## config.mk

```make
export PLATFORM = asap7
export DESIGN_NAME = kronos_ex_pipe
export DESIGN_NICKNAME = d
export VERILOG_FILES = /design/src/rtl/kronos_types.sv /design/src/rtl/kronos_shift_iter.sv /design/src/rtl/kronos_ex_pipe.sv
export SDC_FILE = /design/constraint.sdc
export NUM_CORES = 1
export LEC_CHECK = 0
export BUFFER_PORTS_ARGS = -buffer_cell BUFx4_ASAP7_75t_R
export CAP_MARGIN = 20
export CORE_UTILIZATION = 44
export CORNER = TC
export DETAILED_ROUTE_END_ITERATION = 12
export GPL_ROUTABILITY_DRIVEN = 0
export HOLD_SLACK_MARGIN = 8.0
export PLACE_DENSITY_LB_ADDON = 0.05
export SLEW_MARGIN = 25
export SYNTH_ARGS = -nofsm -noshare
export SYNTH_HDL_FRONTEND = slang
export SYNTH_HIERARCHICAL = 1
export SYNTH_MINIMUM_KEEP_SIZE = 0
export SYNTH_SLANG_ARGS = --single-unit
```

## constraint.sdc

```tcl
# times in ps, capacitances in fF
create_clock -name clk -period 580 [get_ports clk]
set_clock_uncertainty 5 [all_clocks]
set_input_delay 0 -clock clk [delete_from_list [all_inputs] [get_ports clk]]
set_output_delay 0 -clock clk [all_outputs]
set_load 3 [all_outputs]
```

## src/rtl/kronos_types.sv

```systemverilog
// Shared types for the Kronos execute stage.
// The ALU opcode encoding is width-independent.
package kronos_types;

  typedef enum logic [3:0] {
    ALU_ADD   = 4'd0,
    ALU_SUB   = 4'd1,
    ALU_AND   = 4'd2,
    ALU_OR    = 4'd3,
    ALU_XOR   = 4'd4,
    ALU_SLT   = 4'd5,
    ALU_SLTU  = 4'd6,
    ALU_SLL   = 4'd7,
    ALU_SRL   = 4'd8,
    ALU_SRA   = 4'd9,
    ALU_PASS2 = 4'd10
  } alu_op_t;

endpackage

```

## src/rtl/kronos_shift_iter.sv

```systemverilog
// Iterative shifter: one bit per cycle, with a working register and a countdown.
//   state   | meaning
//   S_IDLE  | waiting for a shift with non-zero shamt
//   S_SHIFT | shifting one bit per cycle, cnt_q counts the remaining bits
module kronos_shift_iter
  import kronos_types::*;
#(
  parameter int XLEN = 32
) (
  input  logic                    clk,
  input  logic                    rstz,
  input  logic                    start_i,
  input  alu_op_t                 op_i,
  input  logic [XLEN-1:0]         data_i,
  input  logic [$clog2(XLEN)-1:0] shamt_i,
  output logic                    busy_o,
  output logic                    last_o,
  output logic [XLEN-1:0]         data_o
);

  localparam int SHW = $clog2(XLEN);

  typedef enum logic {S_IDLE, S_SHIFT} state_t;

  state_t          state_q;
  logic [SHW-1:0]  cnt_q;
  logic [XLEN-1:0] work_q;
  alu_op_t         op_q;
  logic            busy_q;
  logic [XLEN-1:0] step_d;

  always_comb begin
    case (op_q)
      ALU_SLL: step_d = {work_q[XLEN-2:0], 1'b0};
      ALU_SRA: step_d = {work_q[XLEN-1], work_q[XLEN-1:1]};
      default: step_d = {1'b0, work_q[XLEN-1:1]};
    endcase
  end

  always_ff @(posedge clk or negedge rstz) begin
    if (!rstz) begin
      state_q <= S_IDLE;
      cnt_q   <= '0;
      work_q  <= '0;
      op_q    <= ALU_ADD;
      busy_q  <= 1'b0;
    end else begin
      case (state_q)
        S_IDLE: begin
          if (start_i) begin
            state_q <= S_SHIFT;
            cnt_q   <= shamt_i;
            work_q  <= data_i;
            op_q    <= op_i;
            busy_q  <= 1'b1;
          end
        end
        S_SHIFT: begin
          work_q <= step_d;
          cnt_q  <= cnt_q - SHW'(1);
          if (cnt_q == SHW'(1)) begin
            state_q <= S_IDLE;
            busy_q  <= 1'b0;
          end
        end
        default: state_q <= S_IDLE;
      endcase
    end
  end

  // The final step is handed out combinationally so the result lands on the cnt=1 edge.
  assign busy_o = busy_q;
  assign last_o = (state_q == S_SHIFT) && (cnt_q == SHW'(1));
  assign data_o = step_d;

endmodule

```

## src/rtl/kronos_ex_pipe.sv

```systemverilog
// Kronos execute stage: forwarding select, ALU, optional iterative shifter,
// and a single output register held until WriteBack accepts it.
module kronos_ex_pipe
  import kronos_types::*;
#(
  parameter int XLEN       = 32,
  parameter int NFWD       = 2,
  parameter int TAGW       = 16,
  parameter int SHIFT_ITER = 0
) (
  input  logic                 clk,
  input  logic                 rstz,
  input  logic                 in_vld,
  output logic                 in_rdy,
  input  alu_op_t              in_op,
  input  logic [XLEN-1:0]      in_op1,
  input  logic [XLEN-1:0]      in_op2,
  input  logic [NFWD-1:0]      in_hz1,
  input  logic [NFWD-1:0]      in_hz2,
  input  logic [TAGW-1:0]      in_tag,
  input  logic [NFWD*XLEN-1:0] fwd_data,
  input  logic [NFWD-1:0]      fwd_vld,
  output logic                 out_vld,
  input  logic                 out_rdy,
  output logic [XLEN-1:0]      out_result,
  output logic [TAGW-1:0]      out_tag
);

  localparam int SHW = $clog2(XLEN);

  logic [XLEN-1:0] op1_sel, op2_sel, alu_res, shift_res, shift_fin;
  logic [SHW-1:0]  shamt;
  logic            stall, busy, accept, start_iter, shift_last;
  logic            out_vld_q, out_vld_d;
  logic [XLEN-1:0] out_result_q, out_result_d;
  logic [TAGW-1:0] out_tag_q, out_tag_d;

  // Per-operand priority encoder: the lowest flagged index wins.
  for (genvar k = 0; k < 2; k++) begin : g_opsel
    logic [NFWD-1:0] hz;
    logic [XLEN-1:0] raw, sel;
    logic            wait_fwd;
    assign hz  = (k == 0) ? in_hz1 : in_hz2;
    assign raw = (k == 0) ? in_op1 : in_op2;
    always_comb begin
      sel      = raw;
      wait_fwd = 1'b0;
      for (int i = NFWD - 1; i >= 0; i--) begin
        if (hz[i]) begin
          sel      = fwd_data[i*XLEN +: XLEN];
          wait_fwd = ~fwd_vld[i];
        end
      end
    end
  end

  assign op1_sel = g_opsel[0].sel;
  assign op2_sel = g_opsel[1].sel;
  assign stall   = g_opsel[0].wait_fwd | g_opsel[1].wait_fwd;
  assign shamt   = op2_sel[SHW-1:0];

  assign in_rdy  = rstz & (~out_vld_q | out_rdy) & ~busy & ~stall;
  assign accept  = in_vld & in_rdy;

  if (SHIFT_ITER != 0) begin : g_iter
    logic is_shift;
    assign is_shift   = (in_op == ALU_SLL) || (in_op == ALU_SRL) || (in_op == ALU_SRA);
    assign start_iter = accept & is_shift & (shamt != '0);
    // Only shamt=0 shifts take the single-cycle path here.
    assign shift_res  = op1_sel;
    kronos_shift_iter #(.XLEN(XLEN)) u_shift (
      .clk     (clk),
      .rstz    (rstz),
      .start_i (start_iter),
      .op_i    (in_op),
      .data_i  (op1_sel),
      .shamt_i (shamt),
      .busy_o  (busy),
      .last_o  (shift_last),
      .data_o  (shift_fin)
    );
  end else begin : g_barrel
    always_comb begin
      case (in_op)
        ALU_SLL: shift_res = op1_sel << shamt;
        ALU_SRA: shift_res = $unsigned($signed(op1_sel) >>> shamt);
        default: shift_res = op1_sel >> shamt;
      endcase
    end
    assign start_iter = 1'b0;
    assign busy       = 1'b0;
    assign shift_last = 1'b0;
    assign shift_fin  = '0;
  end

  always_comb begin
    case (in_op)
      ALU_ADD:   alu_res = op1_sel + op2_sel;
      ALU_SUB:   alu_res = op1_sel - op2_sel;
      ALU_AND:   alu_res = op1_sel & op2_sel;
      ALU_OR:    alu_res = op1_sel | op2_sel;
      ALU_XOR:   alu_res = op1_sel ^ op2_sel;
      ALU_SLT:   alu_res = {{(XLEN-1){1'b0}}, ($signed(op1_sel) < $signed(op2_sel))};
      ALU_SLTU:  alu_res = {{(XLEN-1){1'b0}}, (op1_sel < op2_sel)};
      ALU_SLL, ALU_SRL, ALU_SRA: alu_res = shift_res;
      ALU_PASS2: alu_res = op2_sel;
      default:   alu_res = '0;
    endcase
  end

  always_comb begin
    out_vld_d    = out_vld_q & ~out_rdy;
    out_result_d = out_result_q;
    out_tag_d    = out_tag_q;
    if (accept) out_tag_d = in_tag;
    if (accept && !start_iter) begin
      out_vld_d    = 1'b1;
      out_result_d = alu_res;
    end else if (shift_last) begin
      out_vld_d    = 1'b1;
      out_result_d = shift_fin;
    end
  end

  always_ff @(posedge clk or negedge rstz) begin
    if (!rstz) begin
      out_vld_q    <= 1'b0;
      out_result_q <= '0;
      out_tag_q    <= '0;
    end else begin
      out_vld_q    <= out_vld_d;
      out_result_q <= out_result_d;
      out_tag_q    <= out_tag_d;
    end
  end

  assign out_vld    = out_vld_q;
  assign out_result = out_result_q;
  assign out_tag    = out_tag_q;

endmodule

```

==> results of run 1 <==
-- area by class of cell --
| type | count | area, um^2 | area share |
|---|---|---|---|
| Inverter | 147 | 6.49 | 0.0256 |
| Clock inverter | 3 | 0.525 | 0.00207 |
| Clock buffer | 5 | 0.875 | 0.00345 |
| Multi-Input combinational cell | 1699 | 190 | 0.749 |
| Sequential cell | 49 | 18.6 | 0.0732 |
| Tie cell | 49 | 2.14 | 0.00845 |
| Timing Repair Buffer | 311 | 30.1 | 0.119 |
| Tap cell | 168 | 4.90 | 0.0193 |
-- routing by layer --
layer	wire, um	share of wire	up-vias
M1	-	-	8079
M2	3370	0.37	12700
M3	4090	0.45	2195
M4	1290	0.14	198
M5	236	0.026	8
M6	17	0.0019	0
M7	0	0	-
-- sequential cells by signal, indices dropped and copies added (netlist names) --
signal	count
out_result	32
out_tag	16
out_vld	1
-- power by group through the flow --
stage | clock network [mW] | logic [mW] | registers (mW)
floorplan | 0 | 0.636 | 0.138
CTS | 0.0736 | 0.809 | 0.138
global placement | 0 | 0.801 | 0.141
detailed placement | 0 | 0.802 | 0.141
global route | 0.0767 | 0.844 | 0.139
finish | 0.0733 | 0.822 | 0.138
-- cells by family (layout without fill, tap and decap cells) --
group / Yosys count / in the layout / synth area share
AO/OA/AOI/OAI: 892 / 892 / 0.474
XOR/XNOR: 69 / 69 / 0.0483
adder cells (fa/ha/maj): 52 / 52 / 0.0302
other: 1 / 49 / 0.000190
AND/OR/NAND/NOR: 686 / 686 / 0.271
buffers and inverters: 329 / 466 / 0.0953
flip-flops: 49 / 49 / 0.0806
-- critical path: cells and delay by family --
family	cells	cell delay (ps)
adder cells (fa/ha/maj)	1	46
buffers and inverters	3	123
AO/OA/AOI/OAI	8	244
AND/OR/NAND/NOR	3	101
-- cells in the final DEF, fill, tap and decap left out, types with 38 or more instances in the layout --
master         n
OA211x2      227
BUFx4        207
AO21x1       204
AND2x2       173
OA21x2       156
INVx1        144
NAND2x1      144
OR3x1        104
OR4x1         80
OR2x2         66
AND3x1        56
BUFx2         54
XNOR2x2       53
AO221x1       51
MAJx2         50
DFFASRHQNx1   49
TIEHIx1       49
OAI21x1       47
AOI211x1      46
AO211x2       38
BUFx3         38
-- worst paths after layout --
kind	slack (ps)	startpoint	endpoint
min in group clk	17	in_vld	out_result[31]
max in group asynchronous	503	rstz	out_tag[0]
worst max register to register	152	out_vld	out_result[31]
worst max-delay path	79	in_hz2[1]	out_result[26]
worst min register to register	52	out_result[29]	out_result[29]
worst min-delay path	15	rstz	out_vld
-- what timing repair did --
action                                 4_1_cts  5_1_grt
hold buffers                                53        1
gates resized for setup                      0        0
endpoints found under the hold margin       66        1
-- per-stage QoR --
step | cells | worst slack (ps) | power (mW) | hold slack (ps) | utilization
floorplan | 2126 | 94.2 | 0.774 | -26.2 | -
CTS | 2430 | 93.5 | 1.02 | 8.44 | 0.489
finish | 2431 | 78.6 | 1.03 | 15.3 | 0.490
global route | 2431 | 71.9 | 1.06 | 16.4 | 0.490
detailed placement | 2369 | 36.6 | 0.943 | 15.4 | 0.479
global placement | 2369 | 43.2 | 0.942 | 15.2 | 0.479
==> impl_results.rst, run 1 <==
.. list-table::
   :header-rows: 1

   * - Metric
     - Value
   * - Cell Int Power
     - 0.541 mW
   * - Row count
     - 84
   * - Fraction of registers with async set/reset
     - 1.00
   * - Most used DFF post-synth
     - DFFASRHQNx1
   * - Share of power burned in combinational logic
     - 0.795
   * - Share of layout cells above drive strength 1
     - 0.506
   * - Setup repair after global routing missed its margin
     - false
   * - Area Growth Syn to Fin
     - 10.0%
   * - Final hold vios
     - 0
   * - Sequential group share of total power
     - 0.134
   * - Vertical die dimension
     - 24.9 um
   * - Number of buffer cells added on primary ports
     - 207
   * - Global-route M2 utilization
     - 0.401
   * - Clock power frac
     - 0.071
   * - Inserted Clock Buffers
     - 5
   * - Sw Ratio
     - 0.477
   * - Count of maximum capacitance violations
     - 0
   * - Via count of the first global-routing pass
     - 18,900
   * - NumNets Final
     - 2,422
   * - Clock Latency Late Sink
     - 52 ps
   * - Synth cell count leaders
     - OA211x2 (227), AO21x1 (204), AND2x2 (173), OA21x2 (156)
   * - Num Clock Sinks
     - 49
   * - Unique cell type count in the Yosys netlist
     - 48
   * - Post-CTS setup buffer count
     - 0
   * - Result of the run
     - completed
   * - CTS tree
     - built
   * - Cell type with the highest aggregate area in the netlist
     - OA211x2
   * - Die area
     - 620 um^2
   * - Worst Setup Start Kind
     - input port
   * - Max FO, Critical Path
     - 23
   * - Drt first-iter violations
     - 785
   * - Number of flip-flops and latches in the synthesized netlist
     - 49
   * - Worst ir drop on vdd
     - 1.52 mV
   * - Sequential share of the synthesized area
     - 0.0806
   * - Arrival time of data at the critical path endpoint
     - 531 ps
   * - Maximum number of pins on one net before global-route repair
     - 68
   * - Maximum clock insertion buffer count
     - 2
   * - Busiest grt layer
     - M2
   * - Register-to-Register Path Depth
     - 9
   * - Placeable core area
     - 518 um^2
   * - Total Routed Length
     - 9010 um
   * - Length of the first detailed-routing pass in iterations
     - 4
   * - Filler instances
     - 2,830
   * - Total leakage power
     - 202 nW
   * - # DRC
     - 0
   * - Via/cell ratio
     - 9.54
   * - Deepest level of the CTS H-tree
     - 2
   * - First-pass GRT wire length
     - 12,500 um
   * - Die width
     - 24.9 um
   * - Area of placed instances
     - 248 um^2
   * - Number of standard cells after synthesis
     - 2,078
   * - Setup-failing EPs final
     - 0
   * - Critical path start-end classification
     - in2reg
   * - Crit-path cells
     - BUFx4 -> INVx2 -> AO211x2 -> OAI21x1 -> INVx2 -> FAx1 -> OR3x1 -> AO32x1 -> AO31x2 -> AO221x1 -> AOI21x1 -> OR2x2 -> OA21x2 -> AND4x1 -> AO221x1
   * - Net switching power
     - 0.493 mW
   * - M4 capacity usage during global routing
     - 0.0618
   * - Worst path max stage delay
     - 48 ps
   * - Biggest area contributors in the synthesized netlist
     - OA211x2 (11%), DFFASRHQNx1 (8.1%), AO21x1 (7.7%)
   * - Worst endpoint required time
     - 609 ps
   * - Final slew viol count
     - 0
   * - Pwr dens
     - 4080 nW/um^2
   * - Endpoint class of the critical path
     - flop
   * - Starting density of the core
     - 0.445
   * - I/O pin count
     - 208
   * - Normalized max-slew margin
     - 0.334
   * - Via total after detailed routing
     - 23,200
   * - Number of routed nets with antenna violations
     - 0
   * - Ant. Diodes
     - 0
   * - Total overflow reported by the global router
     - 0
   * - HPWL after detailed placement
     - 7360 um
   * - Design area
     - 254 um^2
   * - Post-synthesis cell area
     - 231 um^2
   * - Post-layout min period
     - 501 ps
   * - Worst hold-check path type
     - in2async
   * - M3 Track Usage GR
     - 0.324
   * - Setup TNS after final layout
     - 0 ps
   * - Final worst-path cycle share
     - 0.864
   * - Yosys synthesis warning count
     - 32
   * - Root buffer cell
     - BUFx8
   * - Avg Synthesized Cell Area
     - 0.111 um^2
   * - Clock slew at the register clock pins of the worst setup and hold paths
     - 20 ps
   * - Peak clock frequency supported by timing
     - 1.99 GHz
   * - WL/cell
     - 3.71 um
   * - Top-area cell type share of the netlist area
     - 0.115
   * - Library cell contributing the largest single delay on the critical path
     - AO221x1
   * - Worst slew pin tran
     - 213 ps
   * - Most frequently used cell type in the post-synthesis netlist
     - OA211x2
   * - Overall fraction of global-route tracks in use
     - 0.167
No activity file was read; power rests on OpenSTA's default activity.
==> inputs of run 2 (changes only) <==
--- a/config.mk
+++ b/config.mk
@@ -12,7 +12,8 @@
 export DETAILED_ROUTE_END_ITERATION = 12
 export GPL_ROUTABILITY_DRIVEN = 0
 export HOLD_SLACK_MARGIN = 8.0
-export PLACE_DENSITY_LB_ADDON = 0.05
+export PLACE_DENSITY = 0.71
+export RECOVER_POWER = 50
 export SLEW_MARGIN = 25
 export SYNTH_ARGS = -nofsm -noshare
 export SYNTH_HDL_FRONTEND = slang
==> impl_results.rst, run 2 (synthesized netlist as in run 1, its figures left out) <==
.. list-table::
   :header-rows: 1

   * - Metric
     - Value
   * - Length of the first detailed-routing pass in iterations
     - 4 (unchanged)
   * - Hold Path Depth
     - 3
   * - Maximum clock insertion buffer count
     - 2 (unchanged)
   * - Crit-path cells
     - BUFx4 -> INVx1 -> OAI21x1 -> INVx2 -> BUFx6f -> OA211x2 -> OR3x1 -> OA211x2 -> AO21x1 -> OA21x2 -> AO32x1 -> OA211x2 -> AOI22x1 (was BUFx4 -> INVx2 -> AO211x2 -> OAI21x1 -> INVx2 -> FAx1 -> OR3x1 -> AO32x1 -> AO31x2 -> AO221x1 -> AOI21x1 -> OR2x2 -> OA21x2 -> AND4x1 -> AO221x1)
   * - Net switching power
     - 0.476 mW (was 0.493 mW)
   * - Setup repair after global routing missed its margin
     - false (unchanged)
   * - M3 Track Usage GR
     - 0.271 (was 0.324)
   * - Worst path max stage delay
     - 69 ps (was 48 ps)
   * - CTS tree
     - built (unchanged)
   * - Peak clock frequency supported by timing
     - 2.01 GHz (was 1.99 GHz)
   * - Arrival time of data at the critical path endpoint
     - 520 ps (was 531 ps)
   * - Worst Hold Slack
     - 10.7 ps (was 15.3 ps)
   * - I/O pin count
     - 208 (unchanged)
   * - Setup TNS after final layout
     - 0 ps (unchanged)
   * - Number of flip-flops in the largest register
     - 32 (unchanged)
   * - Vertical die dimension
     - 24.9 um (unchanged)
   * - Pwr dens
     - 4080 nW/um^2 (about the same)
   * - Worst hold-check path type
     - in2reg (was in2async)
   * - Clock power frac
     - 0.077 (was 0.071)
   * - Area Growth Syn to Fin
     - 9.57% (was 10.0%)
   * - Dpl ws
     - 42.4 ps (was 36.6 ps)
   * - Number of buffer cells added on primary ports
     - 207 (unchanged)
   * - NumNets Final
     - 2,411 (was 2,422)
   * - Placeable core area
     - 518 um^2 (unchanged)
   * - Worst endpoint required time
     - 602 ps (was 609 ps)
   * - Share of layout cells above drive strength 1
     - 0.504 (was 0.506)
   * - Crit-path leading delay family
     - compound AO/OA/AOI/OAI gates (unchanged)
   * - Setup-failing EPs final
     - 0 (unchanged)
   * - Normalized max-slew margin
     - 0.311 (was 0.334)
   * - Result of the run
     - completed (unchanged)
   * - Via total after detailed routing
     - 23,100 (was 23,200)
   * - Worst ir drop on vdd
     - 1.67 mV (was 1.52 mV)
   * - Stages on the worst setup path
     - 13 (was 15)
   * - WL/cell
     - 3.36 um (was 3.71 um)
   * - Sum of buffers and inverters on the critical path
     - 4 (was 3)
   * - Final slew viol count
     - 0 (unchanged)
   * - Inserted Clock Buffers
     - 5 (unchanged)
   * - Clock slew at the register clock pins of the worst setup and hold paths
     - 17 ps (was 20 ps)
   * - Post-route insts no fill
     - 2,420 (was 2,431)
   * - Count of maximum capacitance violations
     - 0 (unchanged)
   * - HPWL after detailed placement
     - 6630 um (was 7360 um)
   * - Root buffer cell
     - BUFx8 (unchanged)
   * - Finished Core Util
     - 0.488 (was 0.490)
   * - Post-layout min period
     - 497 ps (was 501 ps)
   * - Library cell contributing the largest single delay on the critical path
     - OA211x2 (was AO221x1)
   * - First-pass GRT wire length
     - 11,600 um (was 12,500 um)
   * - Die width
     - 24.9 um (unchanged)
   * - Critical path start-end classification
     - in2reg (unchanged)
   * - Total overflow reported by the global router
     - 0 (unchanged)
   * - Worst slew pin tran
     - 220 ps (was 213 ps)
   * - Total Routed Length
     - 8140 um (was 9010 um)
   * - Ant. Diodes
     - 0 (unchanged)
   * - Final hold vios
     - 0 (unchanged)
   * - Deepest level of the CTS H-tree
     - 2 (unchanged)
   * - Row count
     - 84 (unchanged)
   * - Drt first-iter violations
     - 750 (was 785)
   * - Via count of the first global-routing pass
     - 19,400 (was 18,900)
   * - Register-to-Register Path Depth
     - 9 (unchanged)
   * - Max FO, Critical Path
     - 72 (was 23)
   * - Sw Ratio
     - 0.462 (was 0.477)
   * - Sequential group share of total power
     - 0.133 (was 0.134)
   * - Final worst slack
     - 82.6 ps (was 78.6 ps)
   * - Number of routed nets with antenna violations
     - 0 (unchanged)
   * - Clock Latency Late Sink
     - 48 ps (was 52 ps)
   * - Post-CTS setup buffer count
     - 0 (unchanged)
   * - Maximum number of pins on one net before global-route repair
     - 117 (was 68)
   * - CP dominant cell by count
     - OA211x2
   * - # DRC
     - 0 (unchanged)
   * - Worst Setup Start Kind
     - input port (unchanged)
   * - Total leakage power
     - 201 nW (was 202 nW)
   * - Num Clock Sinks
     - 49 (unchanged)
   * - Overall fraction of global-route tracks in use
     - 0.150 (was 0.167)
   * - Starting density of the core
     - 0.445 (unchanged)
   * - M4 capacity usage during global routing
     - 0.0784 (was 0.0618)
   * - Final worst-path cycle share
     - 0.858 (was 0.864)
   * - Global-route M2 utilization
     - 0.354 (was 0.401)
   * - Cell Int Power
     - 0.555 mW (was 0.541 mW)
   * - Share of power burned in combinational logic
     - 0.789 (was 0.795)
   * - Highest-count cells in the layout ignoring fill and taps
     - OA211x2 (227), BUFx4 (207), AO21x1 (204), AND2x2 (173), OA21x2 (156) (unchanged)
   * - Via/cell ratio
     - 9.53 (was 9.54)
   * - Number of cells after detailed placement
     - 2,362 (was 2,369)
   * - Busiest grt layer
     - M2 (unchanged)
   * - Die area
     - 620 um^2 (unchanged)
   * - Endpoint class of the critical path
     - flop (unchanged)
   * - Commonest non-fill, non-tap cell in the layout
     - OA211x2 (unchanged)
==> run 2: cell types whose count changed in the layout (fill, tap and decap cells not counted), sizes merged <==
cell | previous run | this run
INV | 149 | 147
CKINVDC | 1 | 0
BUF | 316 | 308
==> run 2: cell type report <==
| type | count | area (um^2) |
|---|---|---|
| fillers | 2697 | 265 |
| multi-input cells | 1699 | 190 |
| repair buffers | 300 | 29.1 |
| flip-flops and latches | 49 | 18.6 |
| inverters | 147 | 6.49 |
| well taps | 168 | 4.90 |
| tie cells | 49 | 2.14 |
| clock buffers | 8 | 1.43 |
==> run 2: path summary, 6_finish.rpt <==
path / start / endpoint / slack [ps]
max in group asynchronous: rstz / out_tag[7] / 406
worst max register to register: out_vld / out_result[18] / 141
min in group asynchronous: rstz / out_tag[10] / 14
worst min-delay path: in_vld / out_tag[0] / 11
worst min register to register: out_result[1] / out_result[1] / 52
worst max-delay path: in_hz2[0] / out_result[17] / 83
==> run 2: worst reg2reg max path, stage by stage, from the launching register on <==
cell         delay (ps)
DFFASRHQNx1          71
OA21x2               36
OA211x2              48
AND2x2               58
OA211x2              72
OA21x2               25
OA211x2              41
OA21x2               19
AOI22x1              18
OA22x2               28
==> run 2: power by group through the flow <==
stage	Sequential (mW)	Combinational, mW	Clock, mW
finish	0.137	0.814	0.0797
global route	0.139	0.832	0.0845
CTS	0.138	0.795	0.0808
detailed placement	0.140	0.789	0
global placement	0.139	0.784	0
floorplan	0.138	0.636	0
==> run 2: timing repair <==
action                                 CTS  global route
gates resized for setup                  0             0
hold buffers                            46             2
endpoints found under the hold margin   66             6
==> run 2: stage by stage <==
step | instance area [um^2] | total power, mW
2_1_floorplan | 233 | 0.774
3_3_place_gp | 248 | 0.924
3_5_place_dp | 248 | 0.929
4_1_cts | 252 | 1.01
5_1_grt | 253 | 1.06
6_report | 253 | 1.03
==> run 2: per-layer routing <==
layer | share of wire | up-vias | wire length (um)
M1 | - | 8055 | -
M2 | 0.33 | 12200 | 2660
M3 | 0.43 | 2539 | 3480
M4 | 0.21 | 289 | 1670
M5 | 0.038 | 14 | 308
M6 | 0.00074 | 6 | 6
M7 | 0.0016 | - | 13
